<file path="src/rtl/bk_arith_pkg.sv">
// bk_arith_pkg: shared Brent-Kung arithmetic types and prefix-cell functions
//   BK_WIDTH : default operand width for the adder/subtractor family
//   gp_t     : generate/propagate pair carried through prefix nodes
//   black    : combines two (g,p) groups into one (g,p) group
//   grey     : resolves a group against an incoming carry, returning a carry
package bk_arith_pkg;
   localparam int BK_WIDTH = 32;
   typedef struct packed {
      logic g;
      logic p;
   } gp_t;
   function automatic gp_t black(input gp_t hi, input gp_t lo);
      gp_t r;
      r.g = hi.g | (hi.p & lo.g);
      r.p = hi.p & lo.p;
      return r;
   endfunction
   function automatic logic grey(input gp_t hi, input logic lo_g);
      return hi.g | (hi.p & lo_g);
   endfunction
endpackage

</file>
<file path="src/rtl/bk_prefix_half.sv">
// bk_prefix_half: Brent-Kung prefix over N bits with carry-in
//   g, p : per-bit generate/propagate (p is the half-sum bit)
//   cin  : carry into bit 0
//   sum  : p ^ carry for every bit
//   cout : carry out of bit N-1
module bk_prefix_half
   import bk_arith_pkg::*;
#(
   parameter int N = 16
) (
   input  logic [N-1:0] g,
   input  logic [N-1:0] p,
   input  logic         cin,
   output logic [N-1:0] sum,
   output logic         cout
);
   // smallest power of two covering N; the down-sweep starts at half of it
   localparam int TOP = 1 << $clog2(N);
   gp_t        node [N];
   logic [N:0] c;
   always_comb begin
      for (int i = 0; i < N; i++) node[i] = '{g: g[i], p: p[i]};
      // up-sweep: node[i] becomes the group ending at i spanning 2*d bits
      for (int d = 1; d < N; d = d * 2)
         for (int i = 2 * d - 1; i < N; i += 2 * d) node[i] = black(node[i], node[i - d]);
      // down-sweep: fill the remaining positions from already-complete prefixes
      for (int d = TOP / 2; d >= 1; d = d / 2)
         for (int i = 3 * d - 1; i < N; i += 2 * d) node[i] = black(node[i], node[i - d]);
      c[0] = cin;
      for (int i = 0; i < N; i++) c[i + 1] = grey(node[i], cin);
   end
   assign sum  = p ^ c[N-1:0];
   assign cout = c[N];
endmodule

</file>
<file path="src/rtl/bk_subtractor_pipe.sv">
// bk_subtractor_pipe: 2-stage Brent-Kung subtractor (a - b) behind valid/ready
//   clk, rst_n           : clock, asynchronous active-low reset
//   in_valid/in_ready    : operand handshake for a (minuend) and b (subtrahend)
//   out_valid/out_ready  : result handshake for diff, borrow (a < b), zero (diff == 0)
module bk_subtractor_pipe
   import bk_arith_pkg::*;
#(
   parameter int WIDTH = BK_WIDTH
) (
   input  logic             clk,
   input  logic             rst_n,
   input  logic             in_valid,
   output logic             in_ready,
   input  logic [WIDTH-1:0] a,
   input  logic [WIDTH-1:0] b,
   output logic             out_valid,
   input  logic             out_ready,
   output logic [WIDTH-1:0] diff,
   output logic             borrow,
   output logic             zero
);
   localparam int HALF = WIDTH / 2;
   logic            v1, v2, rdy1, rdy2;
   logic [HALF-1:0] lo_sum, hi_sum;
   logic            lo_cout, hi_cout;
   logic [HALF-1:0] s1_lo, s1_g, s1_p;
   logic            s1_c;
   logic [WIDTH-1:0] nb, full;
   assign nb        = ~b;
   assign rdy2      = !v2 || out_ready;
   assign rdy1      = !v1 || rdy2;
   assign in_ready  = rdy1;
   assign out_valid = v2;
   // lower half resolved with cin=1 to form a + ~b + 1
   bk_prefix_half #(.N(HALF)) u_lo (
      .g   (a[HALF-1:0] & nb[HALF-1:0]),
      .p   (a[HALF-1:0] ^ nb[HALF-1:0]),
      .cin (1'b1),
      .sum (lo_sum),
      .cout(lo_cout)
   );
   // upper half seeded with the registered carry across the split
   bk_prefix_half #(.N(HALF)) u_hi (
      .g   (s1_g),
      .p   (s1_p),
      .cin (s1_c),
      .sum (hi_sum),
      .cout(hi_cout)
   );
   assign full = {hi_sum, s1_lo};
   always_ff @(posedge clk or negedge rst_n) begin
      if (!rst_n) begin
         v1     <= 1'b0;
         v2     <= 1'b0;
         s1_lo  <= '0;
         s1_g   <= '0;
         s1_p   <= '0;
         s1_c   <= 1'b0;
         diff   <= '0;
         borrow <= 1'b0;
         zero   <= 1'b0;
      end else begin
         if (rdy2) v2 <= v1;
         if (rdy1) v1 <= in_valid;
         if (rdy1 && in_valid) begin
            s1_lo <= lo_sum;
            s1_c  <= lo_cout;
            s1_g  <= a[WIDTH-1:HALF] & nb[WIDTH-1:HALF];
            s1_p  <= a[WIDTH-1:HALF] ^ nb[WIDTH-1:HALF];
         end
         if (rdy2 && v1) begin
            diff   <= full;
            borrow <= ~hi_cout;
            zero   <= ~|full;
         end
      end
   end
endmodule
</file>
<file path="config.mk">
export PLATFORM = asap7
export DESIGN_NAME = bk_subtractor_pipe
export DESIGN_NICKNAME = d
export VERILOG_FILES = /design/src/rtl/bk_arith_pkg.sv /design/src/rtl/bk_prefix_half.sv /design/src/rtl/bk_subtractor_pipe.sv
export SDC_FILE = /design/constraint.sdc
export NUM_CORES = 1
export LEC_CHECK = 0
export BUFFER_PORTS_ARGS = -buffer_cell BUFx2_ASAP7_75t_R
export CORE_ASPECT_RATIO = 0.75
export CORE_MARGIN = 0.5
export CORE_UTILIZATION = 42
export CORNER = BC
export CTS_CLUSTER_SIZE = 30
export DETAILED_ROUTE_END_ITERATION = 8
export GPL_TIMING_DRIVEN = 0
export PLACE_DENSITY_LB_ADDON = 0.25
export SLEW_MARGIN = 15
export SYNTH_ARGS = -nofsm -noshare
export SYNTH_HDL_FRONTEND = slang
export SYNTH_SLANG_ARGS = --single-unit
</file>
<file path="constraint.sdc">
# times in ps, capacitances in fF
create_clock -name clk -period 340 [get_ports clk]
set_input_delay 17 -clock clk [delete_from_list [all_inputs] [get_ports clk]]
set_output_delay 17 -clock clk [all_outputs]
set_load 1 [all_outputs]
</file>
# Yosys cells after proc, flatten, opt, wreduce, memory -nomap -nowiden
# Cells that the tools add are included.
[totals]
output_inout_bits = 36
register_bits = 85
in_bits = 68
[classes]
bitwise_logic = 212
n_reduce_logical = 8
[ops]
columns = ["op", "count"]
rows = [
  ["$and 1x1->1", 120],
  ["$or 1x1->1", 84],
  ["$xor 16x16->16", 4],
  ["$and 16x16->16", 2],
  ["$not 32->32", 1],
  ["$reduce_or 32->1", 1],
  ["$logic_not 1->1", 3],
  ["$logic_and 1x1->1", 2],
  ["$logic_or 1x1->1", 2],
  ["$not 1->1", 1],
]

# Depth between registers and ports, before layout
# Gate-level depths: netlist of the first run.
[logic_depth]
depth_word = 16
mapped_depth = 13
depth_no_buf = 12

# Modules after synthesis
# From an unflattened synthesis of the first run, not the netlist that was laid out.
[hier_totals]
cells_unflattened = 546
area_unflattened_um2 = 74.970
[modules_own_cells]
columns = ["module", "area_each_um2", "instances", "cells_per_inst"]
rows = [
  ["bk_subtractor_pipe", 62.140, 1, 438],
  ["bk_prefix_half", 6.415, 2, 54],
]

# Least setup slack after synthesis of the first run
# Ideal clock, no wire load.
[synth_path]
path_type = "input port to flip-flop"
startpoint = "input a[9]"
endpoint = "register s1_lo[15]"
cell_stages = 13
setup_slack_ps = 37.6
t_arrival_ps = 287.7
path_cell_list = "XNOR2x2 AND2x2 OA211x2 AO32x1 AO221x1 OA211x2 BUFx3 MAJx2 MAJx2 FAx1 XOR2x2 XNOR2x2 AO21x1"
[synth_via]
elab_chain_len = 12
elab_cells_between_ends = 19
[synth_lines]
columns = ["element", "line", "text"]
rows = [
  ["from (decl)", "bk_subtractor_pipe.sv:14", "input logic [WIDTH-1:0] a,"],
  ["$xor 16x16->16", "bk_subtractor_pipe.sv:37", ".p (a[HALF-1:0] ^ nb[HALF-1:0]),"],
  ["$and 1x1->1", "bk_arith_pkg.sv:14", "r.g = hi.g | (hi.p & lo.g);"],
  ["$or 1x1->1", "bk_arith_pkg.sv:14", ""],
  ["$and 1x1->1", "bk_arith_pkg.sv:14", ""],
  ["$or 1x1->1 (2 in series)", "bk_arith_pkg.sv:14", ""],
  ["$and 1x1->1", "bk_arith_pkg.sv:14", ""],
  ["$or 1x1->1", "bk_arith_pkg.sv:14", ""],
  ["$and 1x1->1", "bk_arith_pkg.sv:14", ""],
  ["$or 1x1->1", "bk_arith_pkg.sv:14", ""],
  ["$or 1x1->1 *", "bk_arith_pkg.sv:19", "return hi.g | (hi.p & lo_g);"],
  ["$xor 16x16->16 *", "bk_prefix_half.sv:32", "assign sum = p ^ c[N-1:0];"],
  ["to (signal assigned)", "bk_subtractor_pipe.sv:66", "s1_lo <= lo_sum;"],
  ["to (decl)", "bk_subtractor_pipe.sv:26", "logic [HALF-1:0] s1_lo, s1_g, s1_p;"],
]
# Mark *: on every way between the ends. The rest lies on a longest branch, timed or not.
# A chain may end at the register's enable or synchronous reset.

# Worst setup path after layout of the first run
[layout_path]
startpoint = "register s1_p[3]"
endpoint = "register zero"
[layout_via]
elab_chain_len = 15
elab_cells_between_ends = 66
[layout_lines]
columns = ["element", "line", "text"]
rows = [
  ["from (decl)", "bk_subtractor_pipe.sv:26", ""],
  ["from (signal assigned)", "bk_subtractor_pipe.sv:69", "s1_p <= a[WIDTH-1:HALF] ^ nb[WIDTH-1:HALF];"],
  ["$and 1x1->1, on equally long branches", "bk_arith_pkg.sv:14, bk_arith_pkg.sv:15", ""],
  ["$or 1x1->1 / $and 1x1->1 (equally long branches)", "bk_arith_pkg.sv:14", ""],
  ["$or 1x1->1", "bk_arith_pkg.sv:14", ""],
  ["$and 1x1->1", "bk_arith_pkg.sv:14", ""],
  ["$or 1x1->1", "bk_arith_pkg.sv:14", ""],
  ["$and 1x1->1", "bk_arith_pkg.sv:14", ""],
  ["$or 1x1->1", "bk_arith_pkg.sv:14", ""],
  ["$and 1x1->1", "bk_arith_pkg.sv:14", ""],
  ["$or 1x1->1", "bk_arith_pkg.sv:14", ""],
  ["$and 1x1->1", "bk_arith_pkg.sv:14", ""],
  ["$or 1x1->1", "bk_arith_pkg.sv:14", ""],
  ["$or 1x1->1", "bk_arith_pkg.sv:19", ""],
  ["$xor 16x16->16 *", "bk_prefix_half.sv:32", ""],
  ["$reduce_or 32->1 *", "bk_subtractor_pipe.sv:74", "zero <= ~|full;"],
  ["$logic_not 1->1 *", "bk_subtractor_pipe.sv:74", ""],
  ["to (signal assigned)", "bk_subtractor_pipe.sv:74", ""],
  ["to (decl)", "bk_subtractor_pipe.sv:20", "output logic zero"],
]
# Marked as above.

==> flow_summary.toml, run 1 <==
[run_status]
status = "complete, no violations"

[floorplanning]
dieArea_um2 = 199.1
start_util = 0.4322
die_height_um = 12.35
row_count = 41
ios = 104
coreArea_um2 = 166.8
die_x_um = 16.13

[yosys]
synth_fa_ha_area_frac = 0.03256
synth_comb_area_leader = "compound AO/OA/AOI/OAI gates"
avgSynthCellArea_um2 = 0.1465
synth_cells = 492
yosysMostFrequentCell = "DFFASRHQNx1"
synthesis.area_um2 = 72.08
synth_top_area_cell = "DFFASRHQNx1"
ys_seq_area_frac = 0.4470
netlist_top_cells_count = "DFFASRHQNx1 (85), INVx1 (70), OA21x2 (53), XNOR2x2 (43), NAND2x1 (33)"
synth_top_area_frac = 0.4470
ys_ff_latch = 85
synth_xor_area_frac = 0.1203
yosys.area_share.simple = 0.1602
synth_warnings = 1
synth_compound_area_frac = 0.1764
ys_async_sr_fraction = 1.000
synthTopCellsByArea = "DFFASRHQNx1 (45%), XNOR2x2 (9.6%), OA21x2 (7.5%), INVx1 (4.2%), NAND2x1 (4.0%)"
synth_ff_type = "DFFASRHQNx1"
synthDistinctLibCells = 34

[timing]
rsz0062_at_grt = "false"
finalClockSkew_ps = 3.468
tightest_slew_ps = 75.76
finalSetupViolCount = 0
setup_tns_ps = 0
hold_viol_final = 0
slew_violations = 0
fmax_ghz = 3.411
fin_crit_ps = 293.2
slew_headroom = 0.7633
finalCritPeriodShare = 0.8623

[job]
cap_violations = 0

[worst_setup_path]
worstPathRequired_ps = 375
r2r_setup_slack_ps = 47
reg2reg_to = "zero"
worstPathArrival_ps = 328
worstReg2RegStart = "s1_p[3]"
path_max_fanout = 6
endpoint_kind = "flop"
worst-path-buf-inv = 0
critPathKind = "reg -> reg"
crit_family = "compound AO/OA/AOI/OAI gates"
crit_chain = "OR5x1, OA211x2, OA211x2, OA21x2, XNOR2x2, AND5x1, AND5x1, AO32x1"
cp_slowest_cell = "DFFASRHQNx1"
startpoint_type = "flop"
cp_slowest_stage_delay_ps = 59
worst-r2r-cell-count = 8

[routing]
post-route-drc-count = 0
drt_iter0_drc = 59
dr_wl_m3_um = 722
ant_nets = 0
vias_per_cell = 6.251
vias = 5401
wl_m2_um = 606
drt-total-wl_um = 1508
m4_length_um = 122
drtPass1Iterations = 3
wl_per_cell_um = 1.745

[cts]
max-clock-path-buffers = 2
tritoncts = "done"
cts_setup_buffers = 0
cts_buffers = 9
clk_latency_ps = 49
clk_pin_slew_ps = 20
clock_sinks = 85
hold_buffers = 83
cts_root_buf = "BUFx4"
post_cts_resized = 0
htreeDepth = 3

[placed_design]
routabilityCongestion = 0.5495
hpwl_um = 1143
port_buffers = 103
dp_cells = 763

[grt]
grt_max_degree = 37
grt_pass1_vias = 5084
grtUsageTotal = 0.09363
grt_pass1_wl_um = 2390
overflow = 0

[layout]
post_layout_nonfiller_instances = 864
final.fill_count = 926
nets = 852
syn_to_final_growth_pct = 30.76
drive_above_1_share = 0.4731
num_antenna_cells = 0

[worst_hold_path]
hold_class = "in -> reg"
holdPathEnd = "s1_c"
worstHoldStart = "a[13]"
worstHoldPathCells = 3

[power]
powerDensity_mw_per_mm2 = 13250
cellLeakagePower_nw = 50.31
vdd_drop_max_v = 0.003899
## worst min-delay path: cells and delay by family
kind	cells	cell delay (ps)
buffers and inverters	1	14
AO/OA/AOI/OAI	2	35
## flip-flops by register name (all words and copies together) (netlist names)
signal	count
s1_c	1
v1	1
s1_lo	16
s1_g	16
out_valid	1
borrow	1
s1_p	16
diff	32
zero	1
## metrics by stage
stage / power (W) / hold slack (ps) / util / worst slack, ps / instance area, um2
final: 0.001249 / 3.946 / 0.5652 / 46.82 / 94.26
after global routing: 0.001290 / 2.066 / 0.5652 / 42.08 / 94.26
after CTS: 0.001251 / 0.003303 / 0.5643 / 48.45 / 94.11
after detailed placement: 0.0009918 / 29.28 / 0.5174 / 8.105 / 86.30
after global placement: 0.0009846 / 28.84 / 0.5136 / 12.22 / 85.66
after floorplan: 0.0008611 / 0.09650 / - / 37.57 / 75.76
## final cells by class
cell class,instances,area [um2],share of cell area
multi-input combinational,317,35.28,0.3743
sequential,85,32.22,0.3418
clock buffer,12,1.400,0.01485
tap,82,2.391,0.02537
clock inverter,4,0.3645,0.003867
timing repair buffer,190,14.35,0.1522
inverter,70,3.062,0.03248
buffer,19,1.473,0.01562
tie,85,3.718,0.03944
## power by group
group / internal, W / switching (W) / total [W]
logic: 0.000284 / 0.000213 / 0.000497
registers: 0.000438 / 0.0000718 / 0.000510
clock network: 0.000108 / 0.000135 / 0.000243
total: 0.000830 / 0.000419 / 0.00125
## worst max-delay path by stage
| stage | from | end | depth (start not counted) |
|---|---|---|---|
| floorplan | a[9] | s1_lo[15] | 13 |
| global placement | a[8] | s1_lo[15] | 14 |
| detailed placement | a[8] | s1_lo[15] | 14 |
| CTS | s1_p[3] | zero | 8 |
| global route | s1_p[3] | zero | 8 |
| finish | s1_p[3] | zero | 8 |
## logic make-up (layout without fill, tap and decap cells)
group / count (synthesis) / in the layout
XOR/XNOR: 54 / 54
flip-flops: 85 / 85
other: 1 / 85
adder cells (fa/ha/maj): 14 / 14
AND/OR/NAND/NOR: 128 / 128
buffers and inverters: 89 / 295
AO/OA/AOI/OAI: 121 / 121
## per-layer routing
layer  vias to the layer above  global-route usage  part of all wire
M2                        2958              0.2261              0.40
M6                           0                   0                 0
M1                        2067                   -                 -
M5                           0             0.02351             0.036
M4                          82             0.02611             0.081
M3                         294              0.1842              0.48
M7                           -                   0                 0
## placed cells by master (no fill, tap or decap), types with 2 or more instances in the layout
cell type,n
BUFx2,206
DFFASRHQNx1,85
TIEHIx1,85
INVx1,70
OA21x2,53
XNOR2x2,43
NAND2x1,33
AO21x1,28
NOR2x1,27
OR3x1,24
OAI21x1,17
AND2x2,14
AND3x1,10
XOR2x2,10
AOI21x1,10
BUFx4,9
MAJx2,7
OA211x2,7
OR2x2,7
FAx1,7
AND5x1,5
AO32x1,2
OR5x1,2
AND4x1,2
INVx5,2
BUFx16f,2
(Power assumes the default switching activity.)
==> run 2, diff against run 1 <==
- CORE_UTILIZATION: 42 -> 40
- TNS_END_PERCENT: default -> 50
==> flow_summary.toml, run 2 (synthesized netlist as in run 1, its figures left out) <==
[timing]
finalCritPeriodShare = 0.8586
hold_viol_final = 0
finalClockSkew_ps = 2.943
hold_ws_ps = 1.233
slew_headroom = 0.7849
tightest_slew_ps = 68.84
slew_violations = 0
fin_crit_ps = 291.9
rsz0062_at_grt = "false"
finalSetupViolCount = 0
fmax_ghz = 3.425
setup_tns_ps = 0

[power]
power_frac_clock = 0.214
p_sw_w = 0.0004178
combPwrFrac = 0.388
internal_power_w = 0.0008632
seq_power_share = 0.398
swShare = 0.3261
vdd_drop_max_v = 0.005123
cellLeakagePower_nw = 50.66
powerDensity_mw_per_mm2 = 13540

[routing]
post-route-drc-count = 0
wl_per_cell_um = 1.732
m4_length_um = 134
ant_nets = 0
drt-total-wl_um = 1500
dr_wl_m3_um = 724
drtPass1Iterations = 4
drt_iter0_drc = 98
wl_m2_um = 595
vias = 5443
vias_per_cell = 6.285

[grt]
grt_pass1_wl_um = 2441
grt_pass1_vias = 5323
grtUsageTotal = 0.09216
grt_max_degree = 35
overflow = 0

[cts]
cts_buffers = 9
clk_pin_slew_ps = 18
clk_latency_ps = 48
tritoncts = "done"
max-clock-path-buffers = 2
htreeDepth = 3
cts_root_buf = "BUFx4"
post_cts_resized = 0
clock_sinks = 85

[layout]
num_antenna_cells = 0
largest-register = "diff"
layout_common_cells = "BUFx2 (205), DFFASRHQNx1 (85), TIEHIx1 (85), INVx1 (70), OA21x2 (53)"
final.fill_count = 953
multi_input_area_um2 = 35.28
drive_above_1_share = 0.4731
syn_to_final_growth_pct = 31.25
layout_commonest_cell = "BUFx2"
seqCellArea_um2 = 32.22
largest_register_ffs = 32
nets = 852

[floorplanning]
coreArea_um2 = 175.1
die_height_um = 12.63
die_x_um = 16.50
row_count = 42
dieArea_um2 = 208.3
ios = 104
start_util = 0.4116

[run_status]
status = "complete, no violations"

[worst_setup_path]
worstPathArrival_ps = 327
cp_slowest_cell = "DFFASRHQNx1"
worstPathRequired_ps = 375
path_max_fanout = 6
endpoint_kind = "flop"
startpoint_type = "flop"
cp_slowest_stage_delay_ps = 59
crit_chain = "OR5x1, OA211x2, OA211x2, OA21x2, XNOR2x2, AND5x1, AND5x1, AO32x1"
critPathKind = "reg -> reg"
worst-path-buf-inv = 0
crit_family = "compound AO/OA/AOI/OAI gates"

[job]
cap_violations = 0

[placed_design]
routabilityCongestion = 0.5264
hpwl_um = 1161
port_buffers = 103

[worst_hold_path]
hold_class = "in -> async"
-- run 2: cell count changes in the layout (fill, tap and decap cells not counted), sizes merged --
cell / delta
INV: -1
BUF: +1
-- run 2: worst paths after layout --
kind	from	end	slack, ps	depth (start not counted)
setup / recovery	s1_p[3]	zero	48	8
hold / removal	rst_n	s1_lo[14]	1	4
setup reg to reg	s1_p[3]	zero	48	8
hold reg to reg	s1_lo[8]	s1_lo[8]	44	1
max in group asynchronous	rst_n	diff[22]	288	5
min in group clk	a[0]	s1_lo[0]	5	3
-- run 2: timing repair --
action                     4_1_cts  5_1_grt
hold buffers                    84        1
setup endpoints to repair        0        0
hold endpoints to repair        51        1
setup buffers                    0        0
-- run 2: layout make-up --
type                       instances  share of cell area
sequential                        85              0.3406
inverter                          70             0.03236
tap                               84             0.02589
clock buffer                      13             0.01896
multi-input combinational        317              0.3729
buffer                            19             0.01556
clock inverter                     3            0.002774
timing repair buffer             190              0.1516
tie                               85             0.03930
-- run 2: stage by stage --
stage | util | cell area, um2 | setup slack (ps) | instances | power (W)
floorplan | - | 75.76 | 37.57 | 576 | 0.0008611
global placement | 0.4894 | 85.72 | 11.83 | 763 | 0.0009854
detailed placement | 0.4931 | 86.36 | 7.703 | 765 | 0.0009926
CTS | 0.5398 | 94.54 | 49.78 | 865 | 0.001285
global route | 0.5402 | 94.61 | 45.66 | 866 | 0.001325
finish | 0.5402 | 94.61 | 48.07 | 866 | 0.001281
-- run 2: power groups by stage --
stage	Combinational (W)	Sequential, W	Clock [W]
2_1_floorplan	0.000354	0.000507	0
3_3_place_gp	0.000466	0.000519	0
3_5_place_dp	0.000473	0.000520	0
4_1_cts	0.000499	0.000510	0.000276
5_1_grt	0.000522	0.000515	0.000288
6_report	0.000497	0.000510	0.000274
-- run 2: routing by layer --
metal,global-route usage,part of all wire,up-vias
M1,-,-,2067
M2,0.2233,0.40,2985
M3,0.1788,0.48,307
M4,0.02673,0.089,84
M5,0.02360,0.031,0
M6,0,0,0
M7,0,0,-
-- run 2: worst min-delay path: stages --
cell and delay, ps:
BUFx2 10, BUFx2 11, BUFx2 15, BUFx16f 18
